===== src/rtl/cmd_sched_pkg.sv =====
// Shared types and constants for the command scheduler.
//   state_e      : sequencer states
//   STAT_*       : bit positions inside the host status byte
//   *_DEF        : default oscillator rate and delay ceiling
//   delay_load() : converts a microsecond request into a down-counter preload
package cmd_sched_pkg;

  typedef enum logic [1:0] {
    IDLE  = 2'd0,
    ISSUE = 2'd1,
    RUN   = 2'd2,
    DELAY = 2'd3
  } state_e;

  localparam int STAT_OVF  = 7;
  localparam int STAT_BUSY = 6;
  localparam int STAT_DLY  = 5;

  localparam int CLK_MHZ_DEF    = 24;
  localparam int MAX_UDELAY_DEF = 2730;

  localparam int CMD_W   = 4;
  localparam int ARG_W   = 8;
  localparam int ENTRY_W = CMD_W + ARG_W;
  localparam int DLY_W   = 16;

  // Saturate first, then scale: 24 * 2730 - 1 = 65519 still fits in 16 bits.
  // Only called with us != 0, so the subtraction never wraps.
  function automatic logic [DLY_W-1:0] delay_load(input logic [11:0] us,
                                                  input int          clk_mhz,
                                                  input int          max_us);
    logic [31:0] sat;
    sat = (32'(us) > 32'(max_us)) ? 32'(max_us) : 32'(us);
    return DLY_W'(32'(clk_mhz) * sat - 32'd1);
  endfunction

endpackage


===== src/rtl/cmd_scheduler_fifo.sv =====
// cmd_fifo: synchronous FIFO holding queued {cmd,arg} entries.
//   clk_i, rst_ni : clock, asynchronous active-low reset
//   push_i/data_i : write request and entry (ignored when full or flushing)
//   pop_i         : read request (ignored when empty); data_o is the head
//   flush_i       : empties the FIFO, wins over push and pop
//   count_o       : occupancy before this edge's push/pop
//   full_o/empty_o: occupancy flags
// DEPTH must be a power of two so the pointers wrap naturally.
module cmd_fifo
  import cmd_sched_pkg::*;
#(
  parameter int DEPTH = 4,
  parameter int WIDTH = ENTRY_W
) (
  input  logic             clk_i,
  input  logic             rst_ni,
  input  logic             push_i,
  input  logic [WIDTH-1:0] data_i,
  input  logic             pop_i,
  input  logic             flush_i,
  output logic [WIDTH-1:0] data_o,
  output logic [3:0]       count_o,
  output logic             full_o,
  output logic             empty_o
);

  localparam int AW = (DEPTH > 1) ? $clog2(DEPTH) : 1;

  logic [AW-1:0]    wr_ptr_q, rd_ptr_q;
  logic [3:0]       cnt_q;
  logic [WIDTH-1:0] mem_q [DEPTH];
  logic             do_push, do_pop;

  assign full_o  = (cnt_q == 4'(DEPTH));
  assign empty_o = (cnt_q == 4'd0);
  assign do_push = push_i & ~full_o & ~flush_i;
  assign do_pop  = pop_i & ~empty_o & ~flush_i;
  assign data_o  = mem_q[rd_ptr_q];
  assign count_o = cnt_q;

  always_ff @(posedge clk_i or negedge rst_ni) begin
    if (!rst_ni) begin
      wr_ptr_q <= '0;
      rd_ptr_q <= '0;
      cnt_q    <= '0;
    end else if (flush_i) begin
      wr_ptr_q <= '0;
      rd_ptr_q <= '0;
      cnt_q    <= '0;
    end else begin
      if (do_push) wr_ptr_q <= wr_ptr_q + AW'(1);
      if (do_pop)  rd_ptr_q <= rd_ptr_q + AW'(1);
      case ({do_push, do_pop})
        2'b10:   cnt_q <= cnt_q + 4'd1;
        2'b01:   cnt_q <= cnt_q - 4'd1;
        default: cnt_q <= cnt_q;
      endcase
    end
  end

  // Storage needs no reset: an entry is only read after it was written.
  always_ff @(posedge clk_i) begin
    if (do_push) mem_q[wr_ptr_q] <= data_i;
  end

endmodule


===== src/rtl/cmd_scheduler.sv =====
// cmd_scheduler: queues host commands and issues them one at a time to the
// payload engine, then waits out the requested post-command delay.
//   osc_signal, reset_n        : sole clock, asynchronous active-low reset
//   push_valid/cmd/arg/ready   : host enqueue path
//   flush                      : empties the queue and clears overflow
//   cmd_start/cmd_nr/cmd_arg   : issue pulse and held command to the engine
//   cmd_done/cmd_delay_us      : completion pulse and post-command delay
//   status                     : {ovf, busy, delay, 0, count}, registered
//   idle                       : registered "IDLE and queue empty"
//
// state | meaning
// IDLE  | nothing running; issue when the queue holds an entry
// ISSUE | pop head into cmd_nr/cmd_arg, pulse cmd_start next cycle
// RUN   | engine busy, waiting for cmd_done
// DELAY | counting down CLK_MHZ*us cycles after a command
module cmd_scheduler
  import cmd_sched_pkg::*;
#(
  parameter int DEPTH      = 4,
  parameter int CLK_MHZ    = CLK_MHZ_DEF,
  parameter int MAX_UDELAY = MAX_UDELAY_DEF
) (
  input  logic        osc_signal,
  input  logic        reset_n,
  input  logic        push_valid,
  input  logic [3:0]  push_cmd,
  input  logic [7:0]  push_arg,
  output logic        push_ready,
  input  logic        flush,
  output logic        cmd_start,
  output logic [3:0]  cmd_nr,
  output logic [7:0]  cmd_arg,
  input  logic        cmd_done,
  input  logic [11:0] cmd_delay_us,
  output logic [7:0]  status,
  output logic        idle
);

  state_e             state_q, state_d;
  logic [DLY_W-1:0]   dly_q, dly_d;
  logic               ovf_q;
  logic               cmd_start_q;
  logic [CMD_W-1:0]   cmd_nr_q;
  logic [ARG_W-1:0]   cmd_arg_q;
  logic [7:0]         status_q, status_d;
  logic               idle_q;

  logic               fifo_pop, fifo_full, fifo_empty;
  logic [ENTRY_W-1:0] fifo_head;
  logic [3:0]         fifo_cnt;

  assign fifo_pop = (state_q == ISSUE);

  cmd_fifo #(
    .DEPTH (DEPTH),
    .WIDTH (ENTRY_W)
  ) u_fifo (
    .clk_i   (osc_signal),
    .rst_ni  (reset_n),
    .push_i  (push_valid),
    .data_i  ({push_cmd, push_arg}),
    .pop_i   (fifo_pop),
    .flush_i (flush),
    .data_o  (fifo_head),
    .count_o (fifo_cnt),
    .full_o  (fifo_full),
    .empty_o (fifo_empty)
  );

  always_comb begin
    state_d = state_q;
    dly_d   = dly_q;
    case (state_q)
      IDLE: begin
        if (!fifo_empty) state_d = ISSUE;
      end
      // A flush landing on the IDLE->ISSUE edge leaves nothing to pop;
      // fall back to IDLE without pulsing the engine.
      ISSUE: begin
        state_d = fifo_empty ? IDLE : RUN;
      end
      RUN: begin
        if (cmd_done) begin
          if (cmd_delay_us == 12'd0) begin
            state_d = IDLE;
          end else begin
            state_d = DELAY;
            dly_d   = delay_load(cmd_delay_us, CLK_MHZ, MAX_UDELAY);
          end
        end
      end
      DELAY: begin
        if (dly_q == '0) state_d = IDLE;
        else             dly_d   = dly_q - DLY_W'(1);
      end
      default: state_d = IDLE;
    endcase
  end

  always_comb begin
    status_d            = 8'h00;
    status_d[STAT_OVF]  = ovf_q;
    status_d[STAT_BUSY] = (state_q != IDLE);
    status_d[STAT_DLY]  = (state_q == DELAY);
    status_d[3:0]       = fifo_cnt;
  end

  always_ff @(posedge osc_signal or negedge reset_n) begin
    if (!reset_n) begin
      state_q     <= IDLE;
      dly_q       <= '0;
      ovf_q       <= 1'b0;
      cmd_start_q <= 1'b0;
      cmd_nr_q    <= '0;
      cmd_arg_q   <= '0;
      status_q    <= 8'h00;
      idle_q      <= 1'b1;
    end else begin
      state_q     <= state_d;
      dly_q       <= dly_d;
      // Full is judged on the pre-pop count; a flush drops the push silently.
      if (flush)                       ovf_q <= 1'b0;
      else if (push_valid && fifo_full) ovf_q <= 1'b1;
      cmd_start_q <= fifo_pop && !fifo_empty;
      if (fifo_pop && !fifo_empty) begin
        cmd_nr_q  <= fifo_head[ENTRY_W-1:ARG_W];
        cmd_arg_q <= fifo_head[ARG_W-1:0];
      end
      status_q    <= status_d;
      idle_q      <= (state_q == IDLE) && fifo_empty;
    end
  end

  assign push_ready = ~fifo_full;
  assign cmd_start  = cmd_start_q;
  assign cmd_nr     = cmd_nr_q;
  assign cmd_arg    = cmd_arg_q;
  assign status     = status_q;
  assign idle       = idle_q;

endmodule


===== config.mk =====
export PLATFORM = asap7
export DESIGN_NAME = cmd_scheduler
export DESIGN_NICKNAME = d
export VERILOG_FILES = /design/src/rtl/cmd_sched_pkg.sv /design/src/rtl/cmd_scheduler_fifo.sv /design/src/rtl/cmd_scheduler.sv
export SDC_FILE = /design/constraint.sdc
export NUM_CORES = 1
export LEC_CHECK = 0
export BUFFER_PORTS_ARGS = -buffer_cell BUFx2_ASAP7_75t_R
export CORE_MARGIN = 0.5
export CORE_UTILIZATION = 55
export CORNER = TC
export CTS_BUF_LIST = BUFx16f_ASAP7_75t_R
export DETAILED_ROUTE_END_ITERATION = 10
export HOLD_SLACK_MARGIN = 3.0
export PLACE_DENSITY = 0.84
export SLEW_MARGIN = 25
export SYNTH_ARGS = -nofsm -noshare
export SYNTH_HDL_FRONTEND = slang
export SYNTH_SLANG_ARGS = --single-unit

===== constraint.sdc =====
# times in ps, capacitances in fF
create_clock -name osc_signal -period 620 [get_ports osc_signal]
set_input_delay 62 -clock osc_signal [delete_from_list [all_inputs] [get_ports osc_signal]]
set_output_delay 62 -clock osc_signal [all_outputs]
set_load 2 [all_outputs]

==> out/qor.csv, run 1 <==
stage,metric,value,unit
finish,Register Area,32.2,um2
timing,final hold vios,0,
finish,multi-input combinational cell area,45.8,um2
synthesis,"Top FF cell, synth",DFFHQNx1,
detailed_routing,routed wire length,1510,um
finish,fin area,94.4,um2
synthesis,#FFs+latches synth,96,
synthesis,cell taking the most area after synthesis,DFFASRHQNx1,
pwr,maximum VDD drop,0.00257,V
synthesis,Yosys cell types,40,
grt,first-pass GRT wire length,2520,um
cts,maximum level of the CTS H-tree,3,
die,number of core rows,46,
synthesis,Area contributors post-synth,"DFFASRHQNx1 (21%), DFFHQNx1 (16%), AO21x1 (9.6%), NOR2x1 (5.9%), OA211x2 (5.3%)",
place,GP Congestion,0.562,
synthesis,cell area after synthesis,85.5,um2
grt,aggregate global routing overflow,0,
setup_path,CP max FO,17,
timing,post-route setup TNS,0,ps
timing,Final Setup Violations,0,
setup_path,"Arr. time, crit path",528,ps
place,HPWL after DPL,1060,um
synthesis,most frequent cell after synthesis,AO21x1,
cts,CTS Buf Count,9,
synthesis,synth cell count leaders,"AO21x1 (94), INVx1 (87), NOR2x1 (58)",
setup_path,kind of end point of the critical path,flip-flop,
detailed_routing,DR WL/cell,1.80,um
grt,GR Util All Layers,10.5,%
timing,unrepaired setup endpoints after global routing,no,
synthesis,Async SR Flop Fraction,50.0,%
timing,Slew HR,29.3,%
synthesis,Cells after Synth,677,
synthesis,Mean Syn Cell Area,0.126,um2
cts,clock root cell,BUFx16f,
cts,TritonCTS clock tree,done,
timing,final worst-path cycle share,78.7,%
setup_path,WP data required,660,ps
setup_path,Worst setup SP type,flip-flop,
detailed_routing,via count,6070,
die,total core area,154,um2
finish,area delta synth->final,10.4,%
place,port bufs,50,
timing,f_max,2050,MHz
setup_path,Reg2Reg Depth,10,
detailed_routing,Post-route DRC,0,
setup_path,crit path kind,flip-flop to flip-flop,
grt,largest net degree at the start of global routing,49,
grt,number of global-route vias before repair,5741,
finish,ant diodes,0,
pwr,Cell Pwr Density,6920,nW/um2
detailed_routing,vias per cell,7.23,
finish,final core occ,61.2,%
die,DIE AREA,181,um2
die,starting density of the core,55.4,%
run_status,status,"complete, no violations",
run,Max Cap Viol,0,
timing,Tightest Pin Transition,226,ps
die,DIE HEIGHT,13.5,um
cts,worst skew pair latency,49,ps
die,I/O pins,52,
detailed_routing,First DRT Iteration DRCs,123,
cts,CTS Hold Bufs,0,
cts,Post-CTS Setup Bufs,0,
timing,Period minus WS final,488,ps
detailed_routing,antenna-violating nets left,0,
pwr,leak pwr,75.7,nW
die,Die Width,13.5,um
worst_hold_path,hold depth,2,
timing,clk_skew,3.81,ps
finish,fill count,776,
detailed_routing,First-pass DRT Iterations,4,
finish,share of post-route cells with drive strength above 1,29.1,%
cts,maximum root-to-sink buffer count,2,
finish,Final nets,773,
timing,Hold WS,28.5,ps
synthesis,Synth top area share,21.3,%
synthesis,Yosys warnings,1,
place,placed cell area,90.6,um2
cts,Worst-path clk slew,14,ps
synthesis,"Seq/Total Area, Yosys",37.6,%
cts,CTS Sinks,96,
cts,post-CTS sizing,0,
timing,fin. max-slew vios,0,
worst_hold_path,Hold Path Class,input port to flip-flop,
-- registers in the layout, indices dropped and copies added, names as in the netlist --
register         count
u_fifo.rd_ptr_q      2
u_fifo.mem_q        48
dly_q               16
u_fifo.count_o       4
u_fifo.wr_ptr_q      2
ovf_q                1
cmd_start            1
state_q              2
idle                 1
cmd_arg              8
cmd_nr               4
status               7
-- layout by cell type, fill, tap and decap left out, types with 26 or more instances in the layout --
cell type,instances
AND2x2,38
DFFHQNx1,48
TIEHIx1,48
BUFx2,50
OA21x2,31
AO21x1,94
NOR2x1,58
DFFASRHQNx1,48
INVx1,87
NAND2x1,29
AND3x1,26
OA211x2,39
-- power by group --
| part | internal, mW | switching, mW |
|---|---|---|
| clock | 0.106 | 0.0796 |
| combinational | 0.111 | 0.0770 |
| sequential | 0.243 | 0.0363 |
| total | 0.460 | 0.193 |
-- logic make-up after synthesis --
family | synth area share [%]
xor+xnor | 3.75
compound gates | 29.1
fa+ha+maj | 0.239
other cells | 0.102
flops | 37.6
simple gates | 20.5
buf+inv | 8.66
-- routing by layer --
metal	vias to the layer above	track usage [%]	wire, um
M6	0	0	0
M5	0	3.11	48
M2	3310	22.8	538
M1	2382	-	-
M4	62	1.70	112
M7	-	0	0
M3	316	23.1	809
-- worst paths after layout --
check,startpoint,to,slack [ps]
worst max-delay path,dly_q[0]$_DFFE_PN0P_,dly_q[13]$_DFFE_PN0P_,132
worst min-delay path,flush,u_fifo.rd_ptr_q[1]$_DFFE_PN0P_,29
worst max register to register,dly_q[0]$_DFFE_PN0P_,dly_q[13]$_DFFE_PN0P_,132
worst min register to register,ovf_q$_DFFE_PN0P_,status[7]$_DFF_PN0_,52
max in group asynchronous,reset_n,idle$_DFF_PN1_,480
min in group asynchronous,reset_n,dly_q[15]$_DFFE_PN0P_,50
-- layout make-up --
| cell class | instances | area share [%] |
|---|---|---|
| multi-input combinational | 446 | 48.5 |
| tap | 92 | 2.84 |
| tie | 49 | 2.27 |
| timing repair buffer | 53 | 4.14 |
| inverter | 88 | 4.11 |
| clock buffer | 9 | 3.06 |
| clock inverter | 7 | 0.942 |
| sequential | 96 | 34.1 |
-- critical path: stages (launching register included) --
cell and delay, ps:
DFFASRHQNx1 79, AND3x1 52, AND5x1 54, AND5x1 50, AND5x1 48, AO21x1 39, NAND2x1 63, AND4x1 41
INVx1 9, OA211x2 29, OAI21x1 12
-- stage by stage --
stage          setup WS [ps]  power, mW  std cells
2_1_floorplan            158      0.452        724
3_3_place_gp            99.1      0.464        824
3_5_place_dp            92.1      0.469        824
4_1_cts                  136      0.655        840
5_1_grt                  122      0.673        840
6_report                 132      0.653        840
Note: power is estimated with default switching activity, not from simulation.
==> run 2, diff against run 1 <==
- PLACE_DENSITY: 0.84 -> 0.87
- clock period: 620 -> 400 ps (I/O delays scaled with it)
==> run 2 against run 1 <==
  * First-iteration DRC count decreased by 20%
  * Register-to-register slack got worse by 120 ps
  * Core utilization increased by 4.6 points
  * Final area increased by 7.5%
  * Largest power group unchanged
==> out/qor.csv, run 2 (same netlist as run 1, synthesis figures left out) <==
stage,metric,value,unit,change
run_status,status,"complete, no violations",,unchanged
timing,Period minus WS final,389,ps,was 488 ps
setup_path,"Arr. time, crit path",429,ps,was 528 ps
timing,fin. max-slew vios,0,,unchanged
timing,final worst-path cycle share,97.4,%,was 78.7%
setup_path,worst r2r dst,dly_q[14]$_DFFE_PN0P_,,was dly_q[13]$_DFFE_PN0P_
setup_path,CP max FO,5,,was 17
grt,aggregate global routing overflow,0,,unchanged
grt,number of global-route vias before repair,6013,,"was 5,741"
timing,Tightest Pin Transition,162,ps,was 226 ps
detailed_routing,First-pass DRT Iterations,4,,unchanged
pwr,switch share,28.3,%,was 29.5%
finish,ant diodes,0,,unchanged
setup_path,crit path kind,flip-flop to flip-flop,,unchanged
grt,largest net degree at the start of global routing,44,,was 49
timing,post-route setup TNS,0,ps,unchanged
cts,worst skew pair latency,51,ps,was 49 ps
detailed_routing,via count,6460,,"was 6,070"
grt,first-pass GRT wire length,2690,um,was 2520 um
die,DIE HEIGHT,13.5,um,unchanged
setup_path,Worst R2R Setup Slack,11,ps,was 132 ps
finish,Biggest register,u_fifo.mem_q,,unchanged
die,I/O pins,52,,unchanged
finish,area delta synth->final,18.7,%,was 10.4%
detailed_routing,Post-route DRC,0,,unchanged
cts,maximum level of the CTS H-tree,3,,unchanged
cts,maximum root-to-sink buffer count,2,,unchanged
place,port bufs,50,,unchanged
pwr,leak pwr,87.1,nW,was 75.7 nW
die,Die Width,13.5,um,unchanged
finish,max reg flops,48,,unchanged
finish,"commonest non-fill, non-tap cells in the layout","AO21x1 (94), INVx1 (87), BUFx3 (70)",,"was AO21x1 (94), INVx1 (87), NOR2x1 (58)"
finish,multi-input combinational cell area,46.1,um2,was 45.8 um2
die,number of core rows,46,,unchanged
finish,Register Area,32.2,um2,unchanged
pwr,Comb power frac,29.4,%,was 28.9%
die,total core area,154,um2,unchanged
die,DIE AREA,181,um2,unchanged
setup_path,kind of end point of the critical path,flip-flop,,unchanged
pwr,sw power,0.298,mW,was 0.193 mW
pwr,maximum VDD drop,0.00424,V,was 0.00257 V
detailed_routing,First DRT Iteration DRCs,99,,was 123
pwr,Cell Pwr Density,10400,nW/um2,was 6920 nW/um2
timing,Final Setup Violations,0,,unchanged
setup_path,WP data required,440,ps,was 660 ps
cts,clock root cell,BUFx16f,,unchanged
finish,fill count,728,,was 776
detailed_routing,antenna-violating nets left,0,,unchanged
worst_hold_path,worst hold start,flush,,unchanged
setup_path,r2r startpoint,dly_q[2]$_DFFE_PN0P_,,was dly_q[0]$_DFFE_PN0P_
finish,"commonest non-fill, non-tap cell in the layout",AO21x1,,unchanged
detailed_routing,DR WL/cell,1.77,um,was 1.80 um
worst_hold_path,"Endpoint, Worst Hold",u_fifo.rd_ptr_q[1]$_DFFE_PN0P_,,unchanged
pwr,P_int,0.757,mW,was 0.460 mW
cts,Worst-path clk slew,13,ps,was 14 ps
cts,CTS Sinks,96,,unchanged
cts,CTS Buf Count,9,,unchanged
finish,Final nets,846,,was 773
timing,f_max,2570,MHz,was 2050 MHz
run,Max Cap Viol,0,,unchanged
worst_hold_path,hold depth,2,,unchanged
pwr,Clk pwr share,29.6,%,was 28.5%
detailed_routing,routed wire length,1620,um,was 1510 um
finish,share of post-route cells with drive strength above 1,35.7,%,was 29.1%
timing,clk_skew,4.98,ps,was 3.81 ps
timing,unrepaired setup endpoints after global routing,no,,unchanged
cts,TritonCTS clock tree,done,,unchanged
grt,GR Util All Layers,11.2,%,was 10.5%
place,GP Congestion,0.566,,was 0.562
die,starting density of the core,55.4,%,unchanged
timing,final hold vios,0,,unchanged
place,HPWL after DPL,1190,um,was 1060 um
detailed_routing,vias per cell,7.08,,was 7.23
setup_path,Worst setup SP type,flip-flop,,unchanged
finish,final core occ,65.8,%,was 61.2%
timing,Slew HR,49.3,%,was 29.3%
worst_hold_path,Hold Path Class,input port to flip-flop,,unchanged
pwr,Flop pwr share,41.0,%,was 42.7%
setup_path,Reg2Reg Depth,10,,unchanged
-- run 2: changes by cell type in the layout (fill, tap and decap cells not counted), sizes merged --
cell | before | now
BUF | 62 | 137
INV | 94 | 92
-- run 2: what timing repair did --
item                       4_1_cts  5_1_grt
cloned                           0        0
hold endpoints to repair         5        0
hold buffers                     3        0
setup endpoints to repair        8        8
gates resized for setup          0        3
pin swaps                        0        1
setup buffers                    1        1
-- run 2: area by class of cell --
type                       count  share of cell area [%]
multi-input combinational    446                    45.4
sequential                    96                    31.7
timing repair buffer         126                    10.2
inverter                      88                    3.85
clock buffer                  11                    3.48
tap                           92                    2.64
tie                           49                    2.11
clock inverter                 5                   0.574
-- run 2: metal layers --
metal  GRT usage (%)  routed length, um  vias up
M5              2.84                 40        0
M6                 0                  0        0
M1                 -                  -     2528
M7                 0                  0        -
M3              25.5                890      349
M4              1.84                122       62
M2              24.0                563     3521
-- run 2: worst max-delay path, cell delays in order (launching register included) --
cell	delay (ps)
DFFASRHQNx1	63
AND3x4	35
AND5x2	46
AND5x1	49
AND5x1	48
AO21x1	27
BUFx3	23
AND2x2	23
AO32x1	28
NOR2x1	11
OA31x2	27
-- run 2: worst max path at each step --
stage,startpoint,to,slack [ps],cells past startpoint
after global routing,dly_q[2]$_DFFE_PN0P_,dly_q[14]$_DFFE_PN0P_,2,10
after global placement,cmd_delay_us[11],dly_q[13]$_DFFE_PN0P_,-27,12
final,dly_q[2]$_DFFE_PN0P_,dly_q[14]$_DFFE_PN0P_,11,10
after CTS,dly_q[2]$_DFFE_PN0P_,dly_q[15]$_DFFE_PN0P_,4,9
after floorplan,cmd_delay_us[11],dly_q[13]$_DFFE_PN0P_,-35,13
after detailed placement,cmd_delay_us[11],dly_q[13]$_DFFE_PN0P_,-30,12
-- run 2: power by group through the flow --
stage                     Clock [mW]  Sequential [mW]  Combinational (mW)
after floorplan                    0            0.432               0.268
after global placement             0            0.436               0.301
after detailed placement           0            0.438               0.307
after CTS                      0.314            0.433               0.310
after global routing           0.322            0.437               0.326
final                          0.312            0.432               0.310
-- run 2: stage by stage --
| stage | cells | hold slack (ps) | area, um2 | power [mW] | setup WS (ps) |
|---|---|---|---|---|---|
| after floorplan | 724 | 13.3 | 88.0 | 0.701 | -35.3 |
| after global placement | 892 | 38.0 | 96.8 | 0.736 | -26.6 |
| after detailed placement | 892 | 37.7 | 96.8 | 0.746 | -29.5 |
| after CTS | 912 | 7.86 | 101 | 1.06 | 3.53 |
| after global routing | 913 | 6.53 | 102 | 1.08 | 1.82 |
| final | 913 | 8.81 | 102 | 1.05 | 10.5 |
